Note: the PDK is modified. The flow below ran on ASAP7 with modified .lib files, in which the cells' delays, pin capacitances and power were randomly rescaled. The results are therefore not those of the original ASAP7. The other PDK files (.lef, .gds, wire RC) are unchanged.

`src/rtl/noise_cdf_loader.sv`:
```
// rtl/noise_cdf_loader.sv - streams a CDF threshold table from ROM into the noise generator
//
// Reads DEPTH entries from a ROM with fixed read latency ROM_LAT and presents each
// one to the noise generator through load_mem/location/mem_data. While streaming,
// it checks that the table is non-decreasing and records the first violation.
//
// Ports:
//   clk        clock
//   rstn       asynchronous active-low reset
//   start      load request, acted on only in IDLE or DONE
//   abort      cancels a load in progress
//   rom_rd_en  ROM read strobe
//   rom_addr   ROM read address
//   rom_data   ROM read data, valid ROM_LAT cycles after rom_rd_en
//   load_mem   an entry is presented this cycle
//   location   table index of the presented entry
//   mem_data   threshold value of the presented entry
//   busy       high in READ and DRAIN
//   done       whole table presented; held until the next start or reset
//   mono_err   sticky: table is not non-decreasing
//   err_index  index of the first entry smaller than its predecessor

module noise_cdf_loader #(
    parameter int DEPTH   = 128,
    parameter int WIDTH   = 64,
    parameter int ROM_LAT = 1
) (
    input  logic             clk,
    input  logic             rstn,
    input  logic             start,
    input  logic             abort,
    output logic             rom_rd_en,
    output logic [6:0]       rom_addr,
    input  logic [WIDTH-1:0] rom_data,
    output logic             load_mem,
    output logic [7:0]       location,
    output logic [WIDTH-1:0] mem_data,
    output logic             busy,
    output logic             done,
    output logic             mono_err,
    output logic [7:0]       err_index
);

    localparam logic [6:0] LAST_ADDR = 7'(DEPTH - 1);

    typedef enum logic [1:0] {
        IDLE  = 2'd0,
        READ  = 2'd1,
        DRAIN = 2'd2,
        DONE  = 2'd3
    } state_t;

    state_t state;
    state_t state_nxt;

    // One stage per cycle of ROM latency; the last stage lines up with rom_data.
    logic [ROM_LAT-1:0] pipe_vld;
    logic [6:0]         pipe_addr [ROM_LAT];
    logic [WIDTH-1:0]   prev_data;

    logic in_load;
    logic kill;
    logic launch;
    logic ret_vld;
    logic [6:0] ret_addr;
    logic pipe_empty;

    assign in_load    = (state == READ) || (state == DRAIN);
    assign kill       = abort && in_load;
    // abort wins over start when both arrive in IDLE/DONE
    assign launch     = start && !abort && ((state == IDLE) || (state == DONE));
    assign ret_vld    = pipe_vld[ROM_LAT-1] && !kill;
    assign ret_addr   = pipe_addr[ROM_LAT-1];
    // No read being issued and nothing in flight.
    assign pipe_empty = !rom_rd_en && (pipe_vld == '0);

    always_comb begin
        state_nxt = state;
        case (state)
            IDLE, DONE: begin
                if (launch) state_nxt = READ;
            end
            READ: begin
                if (abort)                       state_nxt = IDLE;
                else if (rom_addr == LAST_ADDR)  state_nxt = DRAIN;
            end
            DRAIN: begin
                if (abort)           state_nxt = IDLE;
                else if (pipe_empty) state_nxt = DONE;
            end
            default: state_nxt = IDLE;
        endcase
    end

    always_ff @(posedge clk or negedge rstn) begin
        if (!rstn) begin
            state     <= IDLE;
            rom_rd_en <= 1'b0;
            rom_addr  <= '0;
            busy      <= 1'b0;
            done      <= 1'b0;
        end else begin
            state     <= state_nxt;
            // Status outputs are registered from the next state so they line up
            // with the state they describe.
            rom_rd_en <= (state_nxt == READ);
            busy      <= (state_nxt == READ) || (state_nxt == DRAIN);
            done      <= (state_nxt == DONE);
            if (launch) begin
                rom_addr <= '0;
            end else if ((state == READ) && !abort && (rom_addr != LAST_ADDR)) begin
                rom_addr <= rom_addr + 7'd1;
            end
        end
    end

    always_ff @(posedge clk or negedge rstn) begin
        if (!rstn) begin
            pipe_vld <= '0;
            for (int i = 0; i < ROM_LAT; i++) pipe_addr[i] <= '0;
        end else if (kill) begin
            pipe_vld <= '0;
        end else begin
            pipe_vld[0]  <= rom_rd_en;
            pipe_addr[0] <= rom_addr;
            for (int i = 1; i < ROM_LAT; i++) begin
                pipe_vld[i]  <= pipe_vld[i-1];
                pipe_addr[i] <= pipe_addr[i-1];
            end
        end
    end

    always_ff @(posedge clk or negedge rstn) begin
        if (!rstn) begin
            load_mem  <= 1'b0;
            location  <= '0;
            mem_data  <= '0;
            prev_data <= '0;
            mono_err  <= 1'b0;
            err_index <= '0;
        end else begin
            load_mem <= ret_vld;
            if (ret_vld) begin
                location  <= {1'b0, ret_addr};
                mem_data  <= rom_data;
                prev_data <= rom_data;
            end
            if (launch) begin
                mono_err  <= 1'b0;
                err_index <= '0;
            end else if (ret_vld && (ret_addr != 7'd0) && (rom_data < prev_data) && !mono_err) begin
                // Only the first violation is recorded; the load carries on.
                mono_err  <= 1'b1;
                err_index <= {1'b0, ret_addr};
            end
        end
    end

endmodule

```
`config.mk`:
```
export PLATFORM = asap7
export DESIGN_NAME = noise_cdf_loader
export DESIGN_NICKNAME = d
export VERILOG_FILES = /design/src/rtl/noise_cdf_loader.sv
export SDC_FILE = /design/constraint.sdc
export NUM_CORES = 1
export LEC_CHECK = 0
export ABC_AREA = 1
export BUFFER_PORTS_ARGS = -buffer_cell BUFx4_ASAP7_75t_R
export CAP_MARGIN = 15
export CORE_ASPECT_RATIO = 2
export CORE_MARGIN = 2
export CORE_UTILIZATION = 55
export CORNER = TC
export DETAILED_ROUTE_END_ITERATION = 10
export PLACE_DENSITY_LB_ADDON = 0.2
export REMOVE_ABC_BUFFERS = 1
export SLEW_MARGIN = 20
export SYNTH_ARGS = -nofsm -noshare
export SYNTH_HDL_FRONTEND = slang
export SYNTH_SLANG_ARGS = --single-unit
export TC_NLDM_LIB_FILES = /design/modified/asap7sc7p5t_AO_RVT_TT_nldm_211120.lib /design/modified/asap7sc7p5t_INVBUF_RVT_TT_nldm_220122.lib /design/modified/asap7sc7p5t_OA_RVT_TT_nldm_211120.lib /design/modified/asap7sc7p5t_SIMPLE_RVT_TT_nldm_211120.lib /design/modified/asap7sc7p5t_SEQ_RVT_TT_nldm_220123.lib
export TNS_END_PERCENT = 10
```
`constraint.sdc`:
```
# times in ps, capacitances in fF
create_clock -name clk -period 629 [get_ports clk]
set_input_delay 125.8 -clock clk [delete_from_list [all_inputs] [get_ports clk]]
set_output_delay 125.8 -clock clk [all_outputs]
set_load 1 [all_outputs]
```
`asap7_excerpts/config.mk`:
```
# From asap7/config.mk (excerpt)
# The design's config.mk overrides what is set with ?=.
export DONT_USE_CELLS          = *x1p*_ASAP7* *xp*_ASAP7*
export DONT_USE_CELLS          += SDF* ICG*
export MIN_ROUTING_LAYER       ?= M2
export MIN_CLK_ROUTING_LAYER   ?= M4
export MAX_ROUTING_LAYER       ?= M7
```
`asap7_excerpts/tech.lef`:
```
# From asap7/lef/asap7_tech_1x_201209.lef (excerpt)
LAYER M2
  TYPE ROUTING ;
  DIRECTION HORIZONTAL ;
  WIDTH 0.018 ;
  PITCH 0.045 0.036 ;
END M2
LAYER M3
  TYPE ROUTING ;
  DIRECTION VERTICAL ;
  PITCH 0.036 ;
  WIDTH 0.018 ;
END M3
LAYER M4
  TYPE ROUTING ;
  DIRECTION HORIZONTAL ;
  PITCH 0.048 ;
  WIDTH 0.024 ;
END M4
LAYER M5
  TYPE ROUTING ;
  DIRECTION VERTICAL ;
  PITCH 0.048 ;
  WIDTH 0.024 ;
END M5
LAYER M6
  TYPE ROUTING ;
  DIRECTION HORIZONTAL ;
  PITCH 0.064 ;
  WIDTH 0.032 ;
END M6
LAYER M7
  TYPE ROUTING ;
  DIRECTION VERTICAL ;
  PITCH 0.064 ;
  WIDTH 0.032 ;
  TYPE ROUTING ;
  DIRECTION VERTICAL ;
END M7
# From asap7/lef/asap7sc7p5t_28_R_1x_220121a.lef (excerpt)
SITE asap7sc7p5t
  CLASS CORE ;
  SIZE 0.054 BY 0.270 ;
END asap7sc7p5t
```
`asap7_excerpts/setRC.tcl`:
```
# From asap7/setRC.tcl (excerpt)
# Resistance in kohm and capacitance in fF, per um of wire. Final timing uses extracted values instead.
set_layer_rc -layer M2 -resistance 4.62311E-02 -capacitance 1.84542E-01
set_layer_rc -layer M3 -resistance 3.63251E-02 -capacitance 1.53955E-01
set_layer_rc -layer M4 -resistance 2.03083E-02 -capacitance 1.89434E-01
set_layer_rc -layer M5 -resistance 1.93005E-02 -capacitance 1.71593E-01
set_layer_rc -layer M6 -resistance 1.18619E-02 -capacitance 1.76146E-01
set_layer_rc -layer M7 -resistance 1.25311E-02 -capacitance 1.47030E-01
set_wire_rc -signal -resistance 3.23151E-02 -capacitance 1.73323E-01
set_wire_rc -clock -resistance 5.13971E-02 -capacitance 1.44549E-01
```
`asap7_excerpts/modified/cells.lib`:
```
/* modified .lib (not the original values) */
/* An excerpt, not the whole library; the values are the modified ones that the flow read. It holds,
   for a selection of cell families, the type with the most instances after synthesis of run 1. Some
   cells of the worst setup path after layout of run 1 are included. Delay tables are given for some
   arcs of that path, cut to the rows and columns near its slews and loads. Of an arc's conditions,
   only those that set its delay on the path are kept. Further tables are examples, with their first
   few index points only. All files have the units and conditions of the first. Everything else is
   left out. */
/* /design/modified/asap7sc7p5t_AO_RVT_TT_nldm_211120.lib (modified) */
library (asap7sc7p5t_AO_RVT_TT_nldm_211120) {
  delay_model : table_lookup;
  capacitive_load_unit (1,ff);
  leakage_power_unit : "1pW";
  time_unit : "1ps";
  voltage_unit : "1V";
  nom_voltage : 0.7;
  lu_table_template (delay_template_7x7_x1) {
    variable_1 : input_net_transition;
    variable_2 : total_output_net_capacitance;
  }
  cell (AO21x1_ASAP7_75t_R) {
    area : 0.08748;
    leakage_power () {
      value : 90.9998;
    }
    pin (Y) {
      direction : output;
      function : "(A1 * A2) + (B)";
      timing () {
        related_pin : "B";
        timing_sense : positive_unate;
        timing_type : combinational;
        when : "(!A1 * A2)";
        cell_fall (delay_template_7x7_x1) {
          index_1 ("40, 80");
          index_2 ("0.72, 1.44");
          values ( \
            "30.9676, 34.3204", \
            "37.6094, 41.1176" \
          );
        }
      }
    }
    pin (A1) {
      direction : input;
      capacitance : 0.711712;
    }
    pin (A2) {
      direction : input;
      capacitance : 0.729626;
    }
    pin (B) {
      direction : input;
      capacitance : 0.730543;
    }
  }
}
/* /design/modified/asap7sc7p5t_INVBUF_RVT_TT_nldm_220122.lib (modified) */
library (asap7sc7p5t_INVBUF_RVT_TT_nldm_211120) {
  lu_table_template (delay_template_7x7_x1) {
    variable_1 : input_net_transition;
    variable_2 : total_output_net_capacitance;
  }
  cell (BUFx2_ASAP7_75t_R) {
    area : 0.0729;
    leakage_power () {
      value : 124.148;
    }
    pin (Y) {
      direction : output;
      function : "A";
    }
    pin (A) {
      direction : input;
      capacitance : 0.539622;
    }
  }
  cell (BUFx6f_ASAP7_75t_R) {
    area : 0.1458;
    pin (Y) {
      direction : output;
      function : "A";
      timing () {
        related_pin : "A";
        timing_sense : positive_unate;
        timing_type : combinational;
        cell_rise (delay_template_7x7_x1) {
          index_1 ("40, 80, 160");
          index_2 ("46.08, 92.16, 184.32");
          values ( \
            "60.9763, 95.2421, 163.644", \
            "68.7859, 102.99, 171.312", \
            "79.1896, 113.453, 182.279" \
          );
        }
      }
    }
    pin (A) {
      direction : input;
      capacitance : 1.2149;
    }
  }
  cell (INVx1_ASAP7_75t_R) {
    area : 0.04374;
    leakage_power () {
      value : 70.5991;
    }
    pin (Y) {
      direction : output;
      function : "!A";
      timing () {
        related_pin : "A";
        timing_sense : negative_unate;
        timing_type : combinational;
        cell_rise (delay_template_7x7_x1) {
          index_1 ("5, 10");
          index_2 ("0.72, 1.44, 2.88");
          values ( \
            "9.53187, 13.5809, 21.4942", \
            "12.0051, 16.0299, 23.8918" \
          );
        }
      }
    }
    pin (A) {
      direction : input;
      capacitance : 0.595131;
    }
  }
}
/* /design/modified/asap7sc7p5t_OA_RVT_TT_nldm_211120.lib (modified) */
library (asap7sc7p5t_OA_RVT_TT_nldm_211120) {
  lu_table_template (delay_template_7x7_x1) {
    variable_1 : input_net_transition;
    variable_2 : total_output_net_capacitance;
  }
  cell (OAI21x1_ASAP7_75t_R) {
    area : 0.11664;
    leakage_power () {
      value : 134.482;
    }
    pin (Y) {
      direction : output;
      function : "(!A1 * !A2) + (!B)";
      timing () {
        related_pin : "A1";
        timing_sense : negative_unate;
        timing_type : combinational;
        cell_rise (delay_template_7x7_x1) {
          index_1 ("5, 10, 20");
          index_2 ("0.72, 1.44");
          values ( \
            "12.3979, 15.8177", \
            "14.2183, 17.6724", \
            "17.9942, 21.6276" \
          );
        }
      }
    }
    pin (A1) {
      direction : input;
      capacitance : 1.09015;
    }
    pin (A2) {
      direction : input;
      capacitance : 0.933447;
    }
    pin (B) {
      direction : input;
      capacitance : 1.22568;
    }
  }
}
/* /design/modified/asap7sc7p5t_SIMPLE_RVT_TT_nldm_211120.lib (modified) */
library (asap7sc7p5t_SIMPLE_RVT_TT_nldm_211120) {
  lu_table_template (delay_template_7x7_x1) {
    variable_1 : input_net_transition;
    variable_2 : total_output_net_capacitance;
  }
  power_lut_template (power_template_7x7_x1) {
    variable_1 : input_transition_time;
    variable_2 : total_output_net_capacitance;
  }
  cell (AND3x1_ASAP7_75t_R) {
    area : 0.08748;
    leakage_power () {
      value : 126.958;
    }
    pin (Y) {
      direction : output;
      function : "(A * B * C)";
      timing () {
        related_pin : "A";
        timing_sense : positive_unate;
        timing_type : combinational;
        cell_rise (delay_template_7x7_x1) {
          index_1 ("5, 10");
          index_2 ("0.72, 1.44");
          values ( \
            "31.7596, 37.2441", \
            "33.6386, 39.1916" \
          );
        }
      }
    }
    pin (A) {
      direction : input;
      capacitance : 0.743091;
    }
    pin (B) {
      direction : input;
      capacitance : 0.696799;
    }
    pin (C) {
      direction : input;
      capacitance : 0.695885;
    }
  }
  cell (NAND2x1_ASAP7_75t_R) {
    area : 0.08748;
    leakage_power () {
      value : 78.4625;
    }
    pin (Y) {
      direction : output;
      function : "(!A) + (!B)";
      timing () {
        related_pin : "A";
        timing_sense : negative_unate;
        timing_type : combinational;
        cell_rise (delay_template_7x7_x1) {
          index_1 ("5, 10");
          index_2 ("0.72, 1.44");
          values ( \
            "14.1129, 18.1442", \
            "16.4458, 20.6094" \
          );
        }
      }
      internal_power () {
        related_pin : "B";
        rise_power (power_template_7x7_x1) {
          index_1 ("5, 10, 20");
          index_2 ("0.72, 1.44");
          values ( \
            "0.343194, 0.356846", \
            "0.329693, 0.340389", \
            "0.316336, 0.324475" \
          );
        }
      }
    }
    pin (A) {
      direction : input;
      capacitance : 0.92087;
    }
    pin (B) {
      direction : input;
      capacitance : 0.921008;
    }
  }
  cell (NOR2x1_ASAP7_75t_R) {
    area : 0.08748;
    leakage_power () {
      value : 60.7265;
    }
    pin (Y) {
      direction : output;
      function : "(!A * !B)";
      timing () {
        related_pin : "B";
        timing_sense : negative_unate;
        timing_type : combinational;
        cell_fall (delay_template_7x7_x1) {
          index_1 ("160, 320");
          index_2 ("0.72, 1.44, 2.88");
          values ( \
            "41.0023, 52.9741, 71.8834", \
            "55.2759, 71.5681, 96.8017" \
          );
        }
      }
      internal_power () {
        related_pin : "B";
        rise_power (power_template_7x7_x1) {
          index_1 ("5, 10, 20");
          index_2 ("0.72, 1.44, 2.88");
          values ( \
            "0.339841, 0.346501, 0.351287", \
            "0.329066, 0.339315, 0.342158", \
            "0.321669, 0.32713, 0.333197" \
          );
        }
      }
    }
    pin (A) {
      direction : input;
      capacitance : 1.28174;
    }
    pin (B) {
      direction : input;
      capacitance : 1.30199;
    }
  }
  cell (OR3x1_ASAP7_75t_R) {
    area : 0.08748;
    leakage_power () {
      value : 123.483;
    }
    pin (Y) {
      direction : output;
      function : "(A) + (B) + (C)";
      timing () {
        related_pin : "A";
        timing_sense : positive_unate;
        timing_type : combinational;
        cell_rise (delay_template_7x7_x1) {
          index_1 ("5, 10, 20");
          index_2 ("0.72, 1.44, 2.88");
          values ( \
            "21.2875, 26.184, 35.4891", \
            "23.9686, 28.8558, 38.1757", \
            "28.5686, 33.4677, 42.7978" \
          );
        }
      }
    }
    pin (A) {
      direction : input;
      capacitance : 0.65066;
    }
    pin (B) {
      direction : input;
      capacitance : 0.608368;
    }
    pin (C) {
      direction : input;
      capacitance : 0.608683;
    }
  }
  cell (TIEHIx1_ASAP7_75t_R) {
    area : 0.04374;
    leakage_power () {
      value : 1.2188;
    }
    pin (H) {
      direction : output;
      function : "1";
    }
  }
  cell (XNOR2x2_ASAP7_75t_R) {
    area : 0.16038;
    leakage_power () {
      value : 215.249;
    }
    pin (Y) {
      direction : output;
      function : "(A * B) + (!A * !B)";
    }
    pin (A) {
      direction : input;
      capacitance : 1.18664;
    }
    pin (B) {
      direction : input;
      capacitance : 1.14722;
    }
  }
  cell (XOR2x2_ASAP7_75t_R) {
    area : 0.16038;
    pin (Y) {
      direction : output;
      function : "(A * !B) + (!A * B)";
      timing () {
        related_pin : "A";
        timing_sense : positive_unate;
        timing_type : combinational;
        when : "!B";
        cell_fall (delay_template_7x7_x1) {
          index_1 ("40, 80, 160");
          index_2 ("2.88, 5.76, 11.52");
          values ( \
            "47.0396, 53.8554, 65.6787", \
            "58.7384, 65.7629, 77.7958", \
            "74.8414, 82.1935, 94.3429" \
          );
        }
      }
    }
    pin (A) {
      direction : input;
      capacitance : 1.12342;
    }
    pin (B) {
      direction : input;
      capacitance : 1.18588;
    }
  }
}
/* /design/modified/asap7sc7p5t_SEQ_RVT_TT_nldm_220123.lib (modified) */
library (asap7sc7p5t_SEQ_RVT_TT_nldm_220123) {
  lu_table_template (delay_template_7x7) {
    variable_1 : input_net_transition;
    variable_2 : total_output_net_capacitance;
  }
  power_lut_template (passive_power_template_7x1) {
    variable_1 : input_transition_time;
  }
  cell (DFFASRHQNx1_ASAP7_75t_R) {
    area : 0.37908;
    leakage_power () {
      value : 239.501;
    }
    pin (QN) {
      direction : output;
      function : "IQN";
      timing () {
        related_pin : "CLK";
        timing_sense : non_unate;
        timing_type : rising_edge;
        cell_fall (delay_template_7x7) {
          index_1 ("40, 80, 160");
          index_2 ("2.88, 5.76");
          values ( \
            "83.4321, 97.8081", \
            "92.2283, 106.608", \
            "104.223, 118.603" \
          );
        }
      }
    }
    pin (CLK) {
      direction : input;
      capacitance : 0.573995;
      internal_power () {
        when : "(!D * !RESETN * !SETN * !QN)";
        rise_power (passive_power_template_7x1) {
          index_1 ("5, 10, 20");
          values ( \
            "0.419212, 0.41465, 0.406988" \
          );
        }
      }
    }
    pin (D) {
      direction : input;
      capacitance : 0.696482;
    }
    pin (RESETN) {
      direction : input;
      capacitance : 0.91734;
    }
    pin (SETN) {
      direction : input;
      capacitance : 1.33852;
    }
    ff (IQN,IQNN) {
      clear : "!SETN";
      clocked_on : "CLK";
      next_state : "!D";
      preset : "!RESETN";
    }
  }
}
```
The following results are with the modified .lib, not the original.
# ---- The excerpt's cells in the synthesized netlist of run 1
# cell_type n area_um2
set synth_cells_by_type {}
lappend synth_cells_by_type {NOR2x1 113 9.885}
lappend synth_cells_by_type {INVx1 112 4.899}
lappend synth_cells_by_type {DFFASRHQNx1 100 37.908}
lappend synth_cells_by_type {NAND2x1 99 8.661}
lappend synth_cells_by_type {AO21x1 76 6.648}
lappend synth_cells_by_type {OAI21x1 45 5.249}
lappend synth_cells_by_type {XNOR2x2 31 4.972}
lappend synth_cells_by_type {XOR2x2 20 3.208}
lappend synth_cells_by_type {BUFx2 20 1.458}
lappend synth_cells_by_type {AND3x1 5 0.437}
lappend synth_cells_by_type {OR3x1 3 0.262}
lappend synth_cells_by_type {BUFx6f 1 0.146}
lappend synth_cells_by_type {TIEHIx1 1 0.044}
lappend synth_cells_by_type {{other types (21)} 105 11.620}
lappend synth_cells_by_type {{all cells} 731 95.397}

# ---- Cell delays on the worst setup path of the routed design of run 1
# With extracted wires. A load is pins plus wire; the timer also models wire resistance, so a delay can differ from the table's value at that load.
dict set report layout_path_start {
  path_type {register -> register}
  launch_clk_at_ps 79.7
}
# cell_type arc edge_in_out wire_delay_in_ps input_slew_ps fanout output_load_fF arc_delay_ps t_out_ps
set layout_path_arcs {}
lappend layout_path_arcs {DFFASRHQNx1 {CLK -> QN} {rise -> fall} 0.0 40.2 4 3.84 88.2 167.8}
lappend layout_path_arcs {XOR2x2 {A -> Y} {fall -> fall} 0.2 48.9 3 4.63 53.6 221.7}
lappend layout_path_arcs {AOI21x1 {A2 -> Y} {fall -> rise} 0.3 27.7 2 3.25 27.9 249.8}
lappend layout_path_arcs {BUFx6f {A -> Y} {rise -> rise} 0.2 42.7 53 59.65 50.7 300.7}
lappend layout_path_arcs {BUFx6f {A -> Y} {rise -> rise} 36.1 157.1 91 101.30 85.4 422.3}
lappend layout_path_arcs {NOR2x1 {B -> Y} {rise -> fall} 62.9 266.8 1 0.83 52.9 538.1}
lappend layout_path_arcs {AO21x1 {B -> Y} {fall -> fall} 0.1 64.0 1 1.01 36.3 574.4}
dict set report layout_capture {
  t_arrival_ps 574.6
  required_ps 701.3
  slack_ps 126.8
}

The following results are with the modified .lib, not the original.
==> results of run 1 <==
[per-layer routing]
| metal | share of wire, % | vias to the layer above | GRT usage, % |
|---|---|---|---|
| M7 | 0 | - | 0 |
| M6 | 0 | 0 | 0 |
| M5 | 5.4 | 0 | 3.050 |
| M4 | 11 | 77 | 4.111 |
| M3 | 53 | 342 | 17.36 |
| M2 | 31 | 3572 | 14.40 |
| M1 | - | 2626 | - |
[layout by cell type, fill, tap and decap left out, types with 2 or more instances in the layout]
master	n
XOR2x2	20
NAND2x2	9
BUFx6f	3
OAI21x1	45
BUFx4	166
TIELOx1	2
AOI211x1	4
NAND2x1	99
AO21x1	76
AND3x1	5
XNOR2x2	31
BUFx24	2
OAI22x1	2
NOR2x1	113
DFFASRHQNx1	100
NOR2x2	4
OA211x2	2
OA21x2	20
INVx2	12
AND2x4	2
NAND3x1	3
OR3x1	3
INVx3	4
INVx1	112
INVx4	4
AND2x2	3
AOI21x1	23
AOI22x1	3
TIEHIx1	100
INVx5	2
[state kept, by name, summed over array words and instances, names as in the netlist]
signal,flops
mem_data,64
location,7
err_index,7
busy,1
load_mem,1
mono_err,1
done,1
pipe_vld,1
rom_rd_en,1
state,2
pipe_addr,7
rom_addr,7
[area by class of cell]
class	instances	area (um2)	area share (%)
Inverter	129	5.992	4.967
Sequential cell	100	37.91	31.42
Clock buffer	9	0.9185	0.7614
Timing Repair Buffer	163	17.42	14.44
Clock inverter	7	0.8894	0.7372
Tie cell	102	4.461	3.698
Tap cell	136	3.966	3.287
Multi-Input combinational cell	471	49.08	40.68
[logic make-up (layout without fill, tap and decap cells)]
group / count (synthesis) / count (layout) / share of synthesized area, %
compound gates: 177 / 177 / 19.43
xor+xnor: 51 / 51 / 8.574
buf+inv: 158 / 308 / 8.727
flops: 100 / 100 / 39.74
other cells: 2 / 102 / 0.09170
simple gates: 243 / 243 / 23.44
[power breakdown]
| part | total [mW] | leakage (nW) | internal [mW] | switching [mW] |
|---|---|---|---|---|
| sequential | 0.442 | 13.7 | 0.361 | 0.0809 |
| combinational | 0.530 | 58.5 | 0.321 | 0.209 |
| clock | 0.120 | 2.22 | 0.0393 | 0.0802 |
[per-stage QoR]
stage	instances	hold slack (ps)	TNS [ps]
after CTS	1115	61.31	0
after detailed placement	1099	63.21	0
after floorplan	802	60.80	-25784
after global routing	1117	32.04	0
after global placement	1099	62.75	0
final	1117	37.72	0
[worst register-to-register path, stage delays in order (launching register included)]
cell	delay [ps]
DFFASRHQNx1	88
XOR2x2	54
AOI21x1	28
BUFx6f	51
BUFx6f	122
NOR2x1	116
AO21x1	36
[final timing paths]
path,startpoint,end,slack (ps)
worst max-delay path,state[1],mem_data[8],127
worst min-delay path,rstn,mem_data[50],38
worst max register to register,state[1],mem_data[8],127
worst min register to register,err_index[0],err_index[0],61
max in group asynchronous,rstn,rom_addr[6],416
min in group clk,err_index[0],err_index[0],61
==> metrics.txt, run 1 <==
critical path class register to register; CTS tree done; status completed; CP peak stage delay between 80 and 90 ps; Fin. Hold Viols 0; post-layout instance area ~120 um2; nets@finish about 1000; top cells by area, synth DFFASRHQNx1, NOR2x1, NAND2x1; Ys Warns 1; #FFs+latches synth 100; postcts setup bufs 0; post-route ant nets 0; M2 wire length slightly above 600 um; minimum clock period roughly 500 ps; # IOs 160; sequential area share after synthesis 39.74%; cell mode on critical path BUFx6f; Area growth, synth to finish 26.46%; Setup crit end kind register; fmax 1.991 GHz; M3 WL post-DR about 1.0 mm; FF-to-FF path depth 6; synth cell count leaders NOR2x1, INVx1, DFFASRHQNx1; Clock Tree Buf Depth 2; GRT Overall Usage roughly 8%; Unique masters post-synth 34; Final HPWL DP 1.610 mm; Final Skew between 7 and 8 ps; post-synth top area cell DFFASRHQNx1; crit path cell chain XOR2x2 > AOI21x1 > BUFx6f > BUFx6f > NOR2x1 > AO21x1; GRT overflow 0; period utilisation layout roughly four fifths; Max IR drop VDD approximately 2500 uV; Hold Buf Count CTS 0; Die ar. approximately 300 um2; largest net degree at the start of global routing between 90 and 100; Post-Syn Area per Cell around 0.13 um2; Pwr Total between 1 and 1.5 mW; pre-CTS setup slack approximately 120 ps; Pleak approximately 74 nW; cells after synthesis ~730; Post-Syn Area between 90 and 100 um2; vias in the first global route 6333; initial detailed-routing violation count around 120; PwrDens about 9100 nW/um2; diode count 0; worst path bufs/invs 2; Num CTS Buffers 9; post_cts resized 0; worst-path fanout max slightly above 90; # port buffers roughly 160; Worst Slack Setup Final about 130 ps; Die H 22.62 um; Fillers between 900 and 1000; CP required ~700 ps; RSZ-0062 raised after global routing no; wire length per cell 1.775 um; final core utilization approximately 70%; total number of H-tree levels 3; routed vias 6617; Crit. path cell count 6; post-synth top area share between 30% and 40%; DRC Markers 0; DP Area between 100 and 150 um2; CP top delay family buffers and inverters; Clock Latency Late Sink roughly 80 ps; CP max stage cell DFFASRHQNx1; Synth Flop Type DFFASRHQNx1; Slew Viols, Final 0; Critical Path Start Type register; clock slew seen by the registers of the worst setup and hold paths approximately 40 ps; normalized max-slew margin between 15 and 20%; clock sinks 100; Worst-Margin Slew 267.6 ps; first-pass GRT wire length around 3.1 mm; GPL Wtd Cong 0.5637; Core Area about 170 um2; root buffer cell BUFx4; setup violators final 0; M4 WL 220 um; Max-cap violations 0; num rows between 60 and 70; Starting Density 56.27%; share of layout cells above drive strength 1 29.56%; drt first pass iters 3; min-delay worst type input pin to asynchronous set/reset pin; worst endpoint data arrival time about 570 ps; most numerous cell in the Yosys netlist NOR2x1; drt via density 5.924; routed wire length between 1.5 and 2 mm; fraction of registers with async set/reset 100.0%; DIE WIDTH 13.31 um
(Power assumes the default switching activity.)
==> run 2, diff against run 1 <==
--- a/config.mk
+++ b/config.mk
@@ -5,7 +5,7 @@
 export SDC_FILE = /design/constraint.sdc
 export NUM_CORES = 1
 export LEC_CHECK = 0
-export ABC_AREA = 1
+export ABC_AREA = 0
 export BUFFER_PORTS_ARGS = -buffer_cell BUFx4_ASAP7_75t_R
 export CAP_MARGIN = 15
 export CORE_ASPECT_RATIO = 2
==> constraint.sdc (replaced) <==
# times in ps, capacitances in fF
create_clock -name clk -period 505 [get_ports clk]
set_input_delay 101 -clock clk [delete_from_list [all_inputs] [get_ports clk]]
set_output_delay 101 -clock clk [all_outputs]
set_load 1 [all_outputs]
The following results are with the modified .lib, not the original.
==> metrics.txt, run 2 <==
DRC Markers 0 (unchanged); drt first pass iters 4 (+1); period utilisation layout 100.3% (+20 points); Max IR drop VDD 2612 uV (+2.6%); sequential area share after synthesis 44.86% (+5.1 points); Ys Warns 1 (unchanged); CP peak stage delay 88 ps (about the same); RR Startpoint mem_data[54]; Pleak 80.75 nW (+8.4%); M2 GRT Util 15.42% (+1.0 points); Fin. Hold Viols 0 (unchanged); Starting Density 56.25% (about the same); PwrDens 10930 nW/um2 (+21%); cells after synthesis 610 (-17%); max reg flops 64 (unchanged); # port buffers 157 (unchanged); drt via density 6.422 (+8.4%); CTS tree done; synth cell count leaders INVx1, DFFASRHQNx1, AO21x1; status finished with violations; Core Area 150.2 um2 (-11%); setup violators final 2 (+2); DIE WIDTH 12.76 um (-4.1%); commonest non-fill, non-tap cell in the layout BUFx4; Max-cap violations 0 (unchanged); crit path cell chain XNOR2x1 > OR5x1 > OR4x1 > OR3x1 > INVx1 > AOI22x1 > NAND3x2 > AO32x1; Final HPWL DP 1.685 mm (+4.7%); RSZ-0062 raised after global routing yes; #FFs+latches synth 100 (unchanged); Setup crit end kind register; pre-CTS setup slack -48.82 ps (-171.7 ps); routed wire length 2.103 mm (+6.1%); diode count 0 (unchanged); Post-Syn Area 84.51 um2 (-11%); clock sinks 100 (unchanged); largest net degree at the start of global routing 78 (-15%); failing checks setup timing; Unique masters post-synth 32 (-5.9%); CP required 562 ps (-139 ps); Synth Flop Type DFFASRHQNx1; total number of H-tree levels 3 (unchanged); Die H 21.53 um (-4.8%); post-synth top area share 44.86% (+5.1 points); Worst Slack Setup Final -1.450 ps (-128.2 ps); hold_ws 43.42 ps (+5.698 ps); routed vias 6698 (+1.2%); min-delay worst type input pin to asynchronous set/reset pin; Clock Latency Late Sink 78 ps (-2 ps); most numerous cell in the Yosys netlist INVx1; post-route ant nets 0 (unchanged); GRT Overall Usage 9.103% (+1.1 points); Clock Tree Buf Depth 2 (unchanged); commonest cells after routing, fill and taps aside BUFx4, INVx1, DFFASRHQNx1, TIEHIx1, AO21x1; GRT overflow 0 (unchanged); GR Util M3 20.18% (+2.8 points); wire length per cell 2.016 um (+14%); Slew Viols, Final 0 (unchanged); num rows 64 (-5.9%); CP max stage cell OR5x1; Top reg by flops mem_data; GR peak layer M3; Worst-Margin Slew 247.7 ps (-19.86 ps); Post-Syn Area per Cell 0.1385 um2 (+6.2%); critical path class register to register; vias in the first global route 6521 (+3.0%); root buffer cell BUFx4; fraction of registers with async set/reset 100.0% (unchanged); reg2reg end err_index[3]; worst endpoint data arrival time 564 ps (-11 ps); M4 GRT Util 4.225% (+0.11 points); share of layout cells above drive strength 1 43.39% (+14 points); worst-path fanout max 7 (-92%); top cells by area, synth DFFASRHQNx1, AO21x1, AND2x2; FF-to-FF path depth 8 (+2); # IOs 160 (unchanged); Final Skew 6.910 ps (-0.7126 ps); minimum clock period 506.4 ps (+4.230 ps); Hold Buf Count CTS 0 (unchanged); normalized max-slew margin 22.59% (+6.2 points); Area growth, synth to finish 34.82%; FF-to-FF setup slack -1 ps (-128 ps); initial detailed-routing violation count 146 (+19%); fmax 1.975 GHz (-0.84%); GPL Wtd Cong 0.5946 (+5.5%); Critical Path Start Type register; clock slew seen by the registers of the worst setup and hold paths 38 ps (-2 ps); Die ar. 274.8 um2 (-8.8%); Num CTS Buffers 9 (unchanged); Fillers 780 (-20%); nets@finish 978 (-6.3%); first-pass GRT wire length 3.233 mm (+3.3%); post-synth top area cell DFFASRHQNx1
[run 2: cell types whose count changed after synthesis, sizes merged, moves of 19 or more]
cell   change
INV       -19
OAI21     -41
NOR2     -105
NAND2     -86
AND2      +66
OA211     +19
[run 2: kinds of logic after synthesis]
family	after synthesis	synth area share, %
AOI/OAI and AO/OA	176	22.26
adders and majority gates	2	0.3106
other	2	0.1035
DFF	100	44.86
xor gates and xnor gates	41	7.850
and+or+nand+nor	158	17.12
buffers and inverters	131	7.505
[run 2: report_power, final]
| group | switching (mW) | total, mW | internal, mW |
|---|---|---|---|
| registers | 0.0620 | 0.510 | 0.448 |
| logic | 0.212 | 0.594 | 0.382 |
| clock network | 0.0942 | 0.141 | 0.0468 |
| total | 0.368 | 1.24 | 0.877 |
[run 2: how the worst max path moves through the flow]
stage	from	to	slack, ps	cells past startpoint
2_1_floorplan	state[1]	err_index[0]	-655	8
3_3_place_gp	rom_data[54]	err_index[0]	-41	9
4_1_cts	mem_data[53]	err_index[3]	1	8
5_1_grt	mem_data[55]	err_index[3]	-19	8
6_report	mem_data[54]	err_index[3]	-1	8
3_5_place_dp	rom_data[38]	err_index[3]	-49	9
[run 2: area by class of cell]
| cell class | count | area (um2) | share of cell area [%] |
|---|---|---|---|
| flip-flops and latches | 100 | 37.91 | 33.27 |
| clock inverters | 7 | 0.6124 | 0.5375 |
| repair buffers | 210 | 21.24 | 18.65 |
| tie cells | 102 | 4.461 | 3.916 |
| multi-input cells | 377 | 40.20 | 35.28 |
| well taps | 128 | 3.732 | 3.276 |
| inverters | 110 | 4.855 | 4.262 |
| clock buffers | 9 | 0.9185 | 0.8062 |
[run 2: repair_timing]
item                       CTS  global route
setup buffers                4             3
hold endpoints to repair     0             0
setup endpoints to repair    7             9
resized for setup            0             1
pin swaps                    1             6
[run 2: worst max-delay path, delay by kind of cell (launching register included)]
kind                   cells  cell delay [ps]
buffers and inverters      1               28
AO/OA/AOI/OAI              2               62
AND/OR/NAND/NOR            4              277
XOR/XNOR                   1               35
flip-flops                 1               82
[run 2: routing by layer]
| metal | wire, um | share of wire, % |
|---|---|---|
| M6 | 0 | 0 |
| M7 | 0 | 0 |
| M2 | 605 | 29 |
| M3 | 1107 | 53 |
| M5 | 156 | 7.4 |
| M4 | 233 | 11 |
[run 2: stage by stage]
stage	util (%)	TNS [ps]	total power, mW	instance area [um2]	std cells
2_1_floorplan	-	-41457	0.8891	87.35	689
3_3_place_gp	73.97	-291.5	1.097	111.1	1018
3_5_place_dp	73.97	-313.7	1.105	111.1	1018
4_1_cts	75.22	0	1.242	113.0	1038
5_1_grt	75.83	-108.7	1.280	113.9	1043
6_report	75.83	-1.848	1.245	113.9	1043
==> run 3, diff against run 2 <==
--- a/config.mk
+++ b/config.mk
@@ -15,6 +15,7 @@
 export DETAILED_ROUTE_END_ITERATION = 10
 export PLACE_DENSITY_LB_ADDON = 0.2
 export REMOVE_ABC_BUFFERS = 1
+export SKIP_LAST_GASP = 1
 export SLEW_MARGIN = 20
 export SYNTH_ARGS = -nofsm -noshare
 export SYNTH_HDL_FRONTEND = slang
The following results are with the modified .lib, not the original.
==> metrics.txt, run 3 (same netlist as run 2, synthesis figures left out) <==
worst endpoint data arrival time 563 ps (about the same); GRT overflow 0 (unchanged); minimum clock period 506.0 ps (-0.4353 ps); commonest cells after routing, fill and taps aside BUFx4, INVx1, DFFASRHQNx1, TIEHIx1, AO21x1; fmax 1.976 GHz (about the same); setup violators final 2 (unchanged); Setup crit end kind register; normalized max-slew margin 21.64% (-0.95 points); commonest non-fill, non-tap cell in the layout BUFx4; Die ar. 274.8 um2 (unchanged); clock slew seen by the registers of the worst setup and hold paths 37 ps (about the same); worst-path fanout max 7 (unchanged); Clock Tree Buf Depth 2 (unchanged); total number of H-tree levels 3 (unchanged); PwrDens 10930 nW/um2 (about the same); Critical Path Start Type register; drt first pass iters 4 (unchanged); diode count 0 (unchanged); RSZ-0062 raised after global routing yes; Core Area 150.2 um2 (unchanged); FF-to-FF setup slack -1 ps (about the same); failing checks setup timing; routed vias 6687 (-0.16%); FF-to-FF path depth 8 (unchanged); Num CTS Buffers 9 (unchanged); largest net degree at the start of global routing 78 (unchanged); post-route ant nets 0 (unchanged); period utilisation layout 100.2% (about the same); initial detailed-routing violation count 150 (+2.7%); status finished with violations; DRC Markers 0 (unchanged); Area growth, synth to finish 34.80% (about the same); Top reg by flops mem_data; DIE WIDTH 12.76 um (unchanged); RR Startpoint mem_data[54]; # IOs 160 (unchanged); Starting Density 56.25% (unchanged); nets@finish 978 (unchanged); Die H 21.53 um (unchanged); critical path class register to register; Pwr Total 1.245 mW (about the same); drt via density 6.411 (-0.16%); Max IR drop VDD 2606 uV (-0.21%); wire length per cell 2.015 um (about the same); CTS tree done; Final Skew 6.469 ps (-0.4407 ps); Final HPWL DP 1.685 mm (unchanged); Fillers 779 (-0.13%); Clock Latency Late Sink 78 ps (about the same); Hold Buf Count CTS 0 (unchanged); max reg flops 64 (unchanged); DP Area 111.1 um2 (unchanged); Fin. Hold Viols 0 (unchanged); # port buffers 157 (unchanged); num rows 64 (unchanged); Worst Slack Setup Final -1.014 ps (+0.4353 ps); root buffer cell BUFx4; post-layout instance area 113.9 um2 (about the same); CP required 562 ps (about the same); routed wire length 2.102 mm (about the same); reg2reg end err_index[3]; Slew Viols, Final 0 (unchanged); share of layout cells above drive strength 1 43.28% (-0.11 points); GRT Overall Usage 9.103% (unchanged); Pleak 80.70 nW (about the same); vias in the first global route 6521 (unchanged); min-delay worst type input pin to asynchronous set/reset pin; GPL Wtd Cong 0.5946 (unchanged); Max-cap violations 0 (unchanged); clock sinks 100 (unchanged); Worst-Margin Slew 250.7 ps (+3.038 ps); first-pass GRT wire length 3.233 mm (unchanged)
[run 3: changes by cell type in the layout (fill, tap and decap cells not counted)]
cell,previous run,this run
OR4x1,12,13
OR4x2,1,0
[run 3: layout make-up]
cell class | count | area [um2] | area share [%]
Inverter | 110 | 4.855 | 4.262
Clock buffer | 9 | 0.9185 | 0.8063
Tie cell | 102 | 4.461 | 3.917
Clock inverter | 7 | 0.6124 | 0.5376
Sequential cell | 100 | 37.91 | 33.28
Timing Repair Buffer | 210 | 21.24 | 18.65
Tap cell | 128 | 3.732 | 3.277
Multi-Input combinational cell | 377 | 40.18 | 35.27
[run 3: stage by stage]
| stage | cells | util [%] | setup WS (ps) | hold slack [ps] | TNS [ps] |
|---|---|---|---|---|---|
| 2_1_floorplan | 689 | - | -654.6 | 66.64 | -41457 |
| 3_3_place_gp | 1018 | 73.97 | -41.08 | 69.90 | -291.5 |
| 3_5_place_dp | 1018 | 73.97 | -48.82 | 71.27 | -313.7 |
| 4_1_cts | 1038 | 75.22 | 1.093 | 45.56 | 0 |
| 5_1_grt | 1043 | 75.82 | -18.56 | 42.50 | -113.9 |
| 6_report | 1043 | 75.82 | -1.014 | 45.05 | -1.213 |
[run 3: per-layer routing]
| layer | routed length [um] | vias up | global-route usage (%) | part of all wire [%] |
|---|---|---|---|---|
| M5 | 155 | 2 | 4.445 | 7.4 |
| M7 | 0 | - | 0 | 0 |
| M3 | 1107 | 469 | 20.18 | 53 |
| M4 | 242 | 107 | 4.225 | 12 |
| M2 | 596 | 3590 | 15.42 | 28 |
| M1 | - | 2519 | - | - |
| M6 | 0 | 0 | 0 | 0 |
[run 3: worst max-delay path by stage]
stage                             from  slack (ps)            to  depth (start not counted)
after floorplan               state[1]        -655  err_index[0]                          8
after global placement    rom_data[54]         -41  err_index[0]                          9
after detailed placement  rom_data[38]         -49  err_index[3]                          9
after CTS                 mem_data[53]           1  err_index[3]                          8
after global routing      mem_data[55]         -19  err_index[3]                          8
final                     mem_data[54]          -1  err_index[3]                          8
[run 3: worst max-delay path, stage by stage, from the launching register on]
cell and delay (ps):
DFFASRHQNx1 82, XNOR2x1 35, OR5x1 88, OR4x1 77, OR3x1 65, INVx1 28, AOI22x1 28, NAND3x2 47
AO32x1 34
[run 3: power breakdown]
group	internal, mW	switching, mW
clock network	0.0468	0.0937
registers	0.448	0.0619
logic	0.382	0.212
[run 3: repair_timing]
action / CTS / global route
gates resized for setup: 0 / 0
setup endpoints to repair: 7 / 9
setup buffers: 4 / 3
pin swaps: 1 / 6
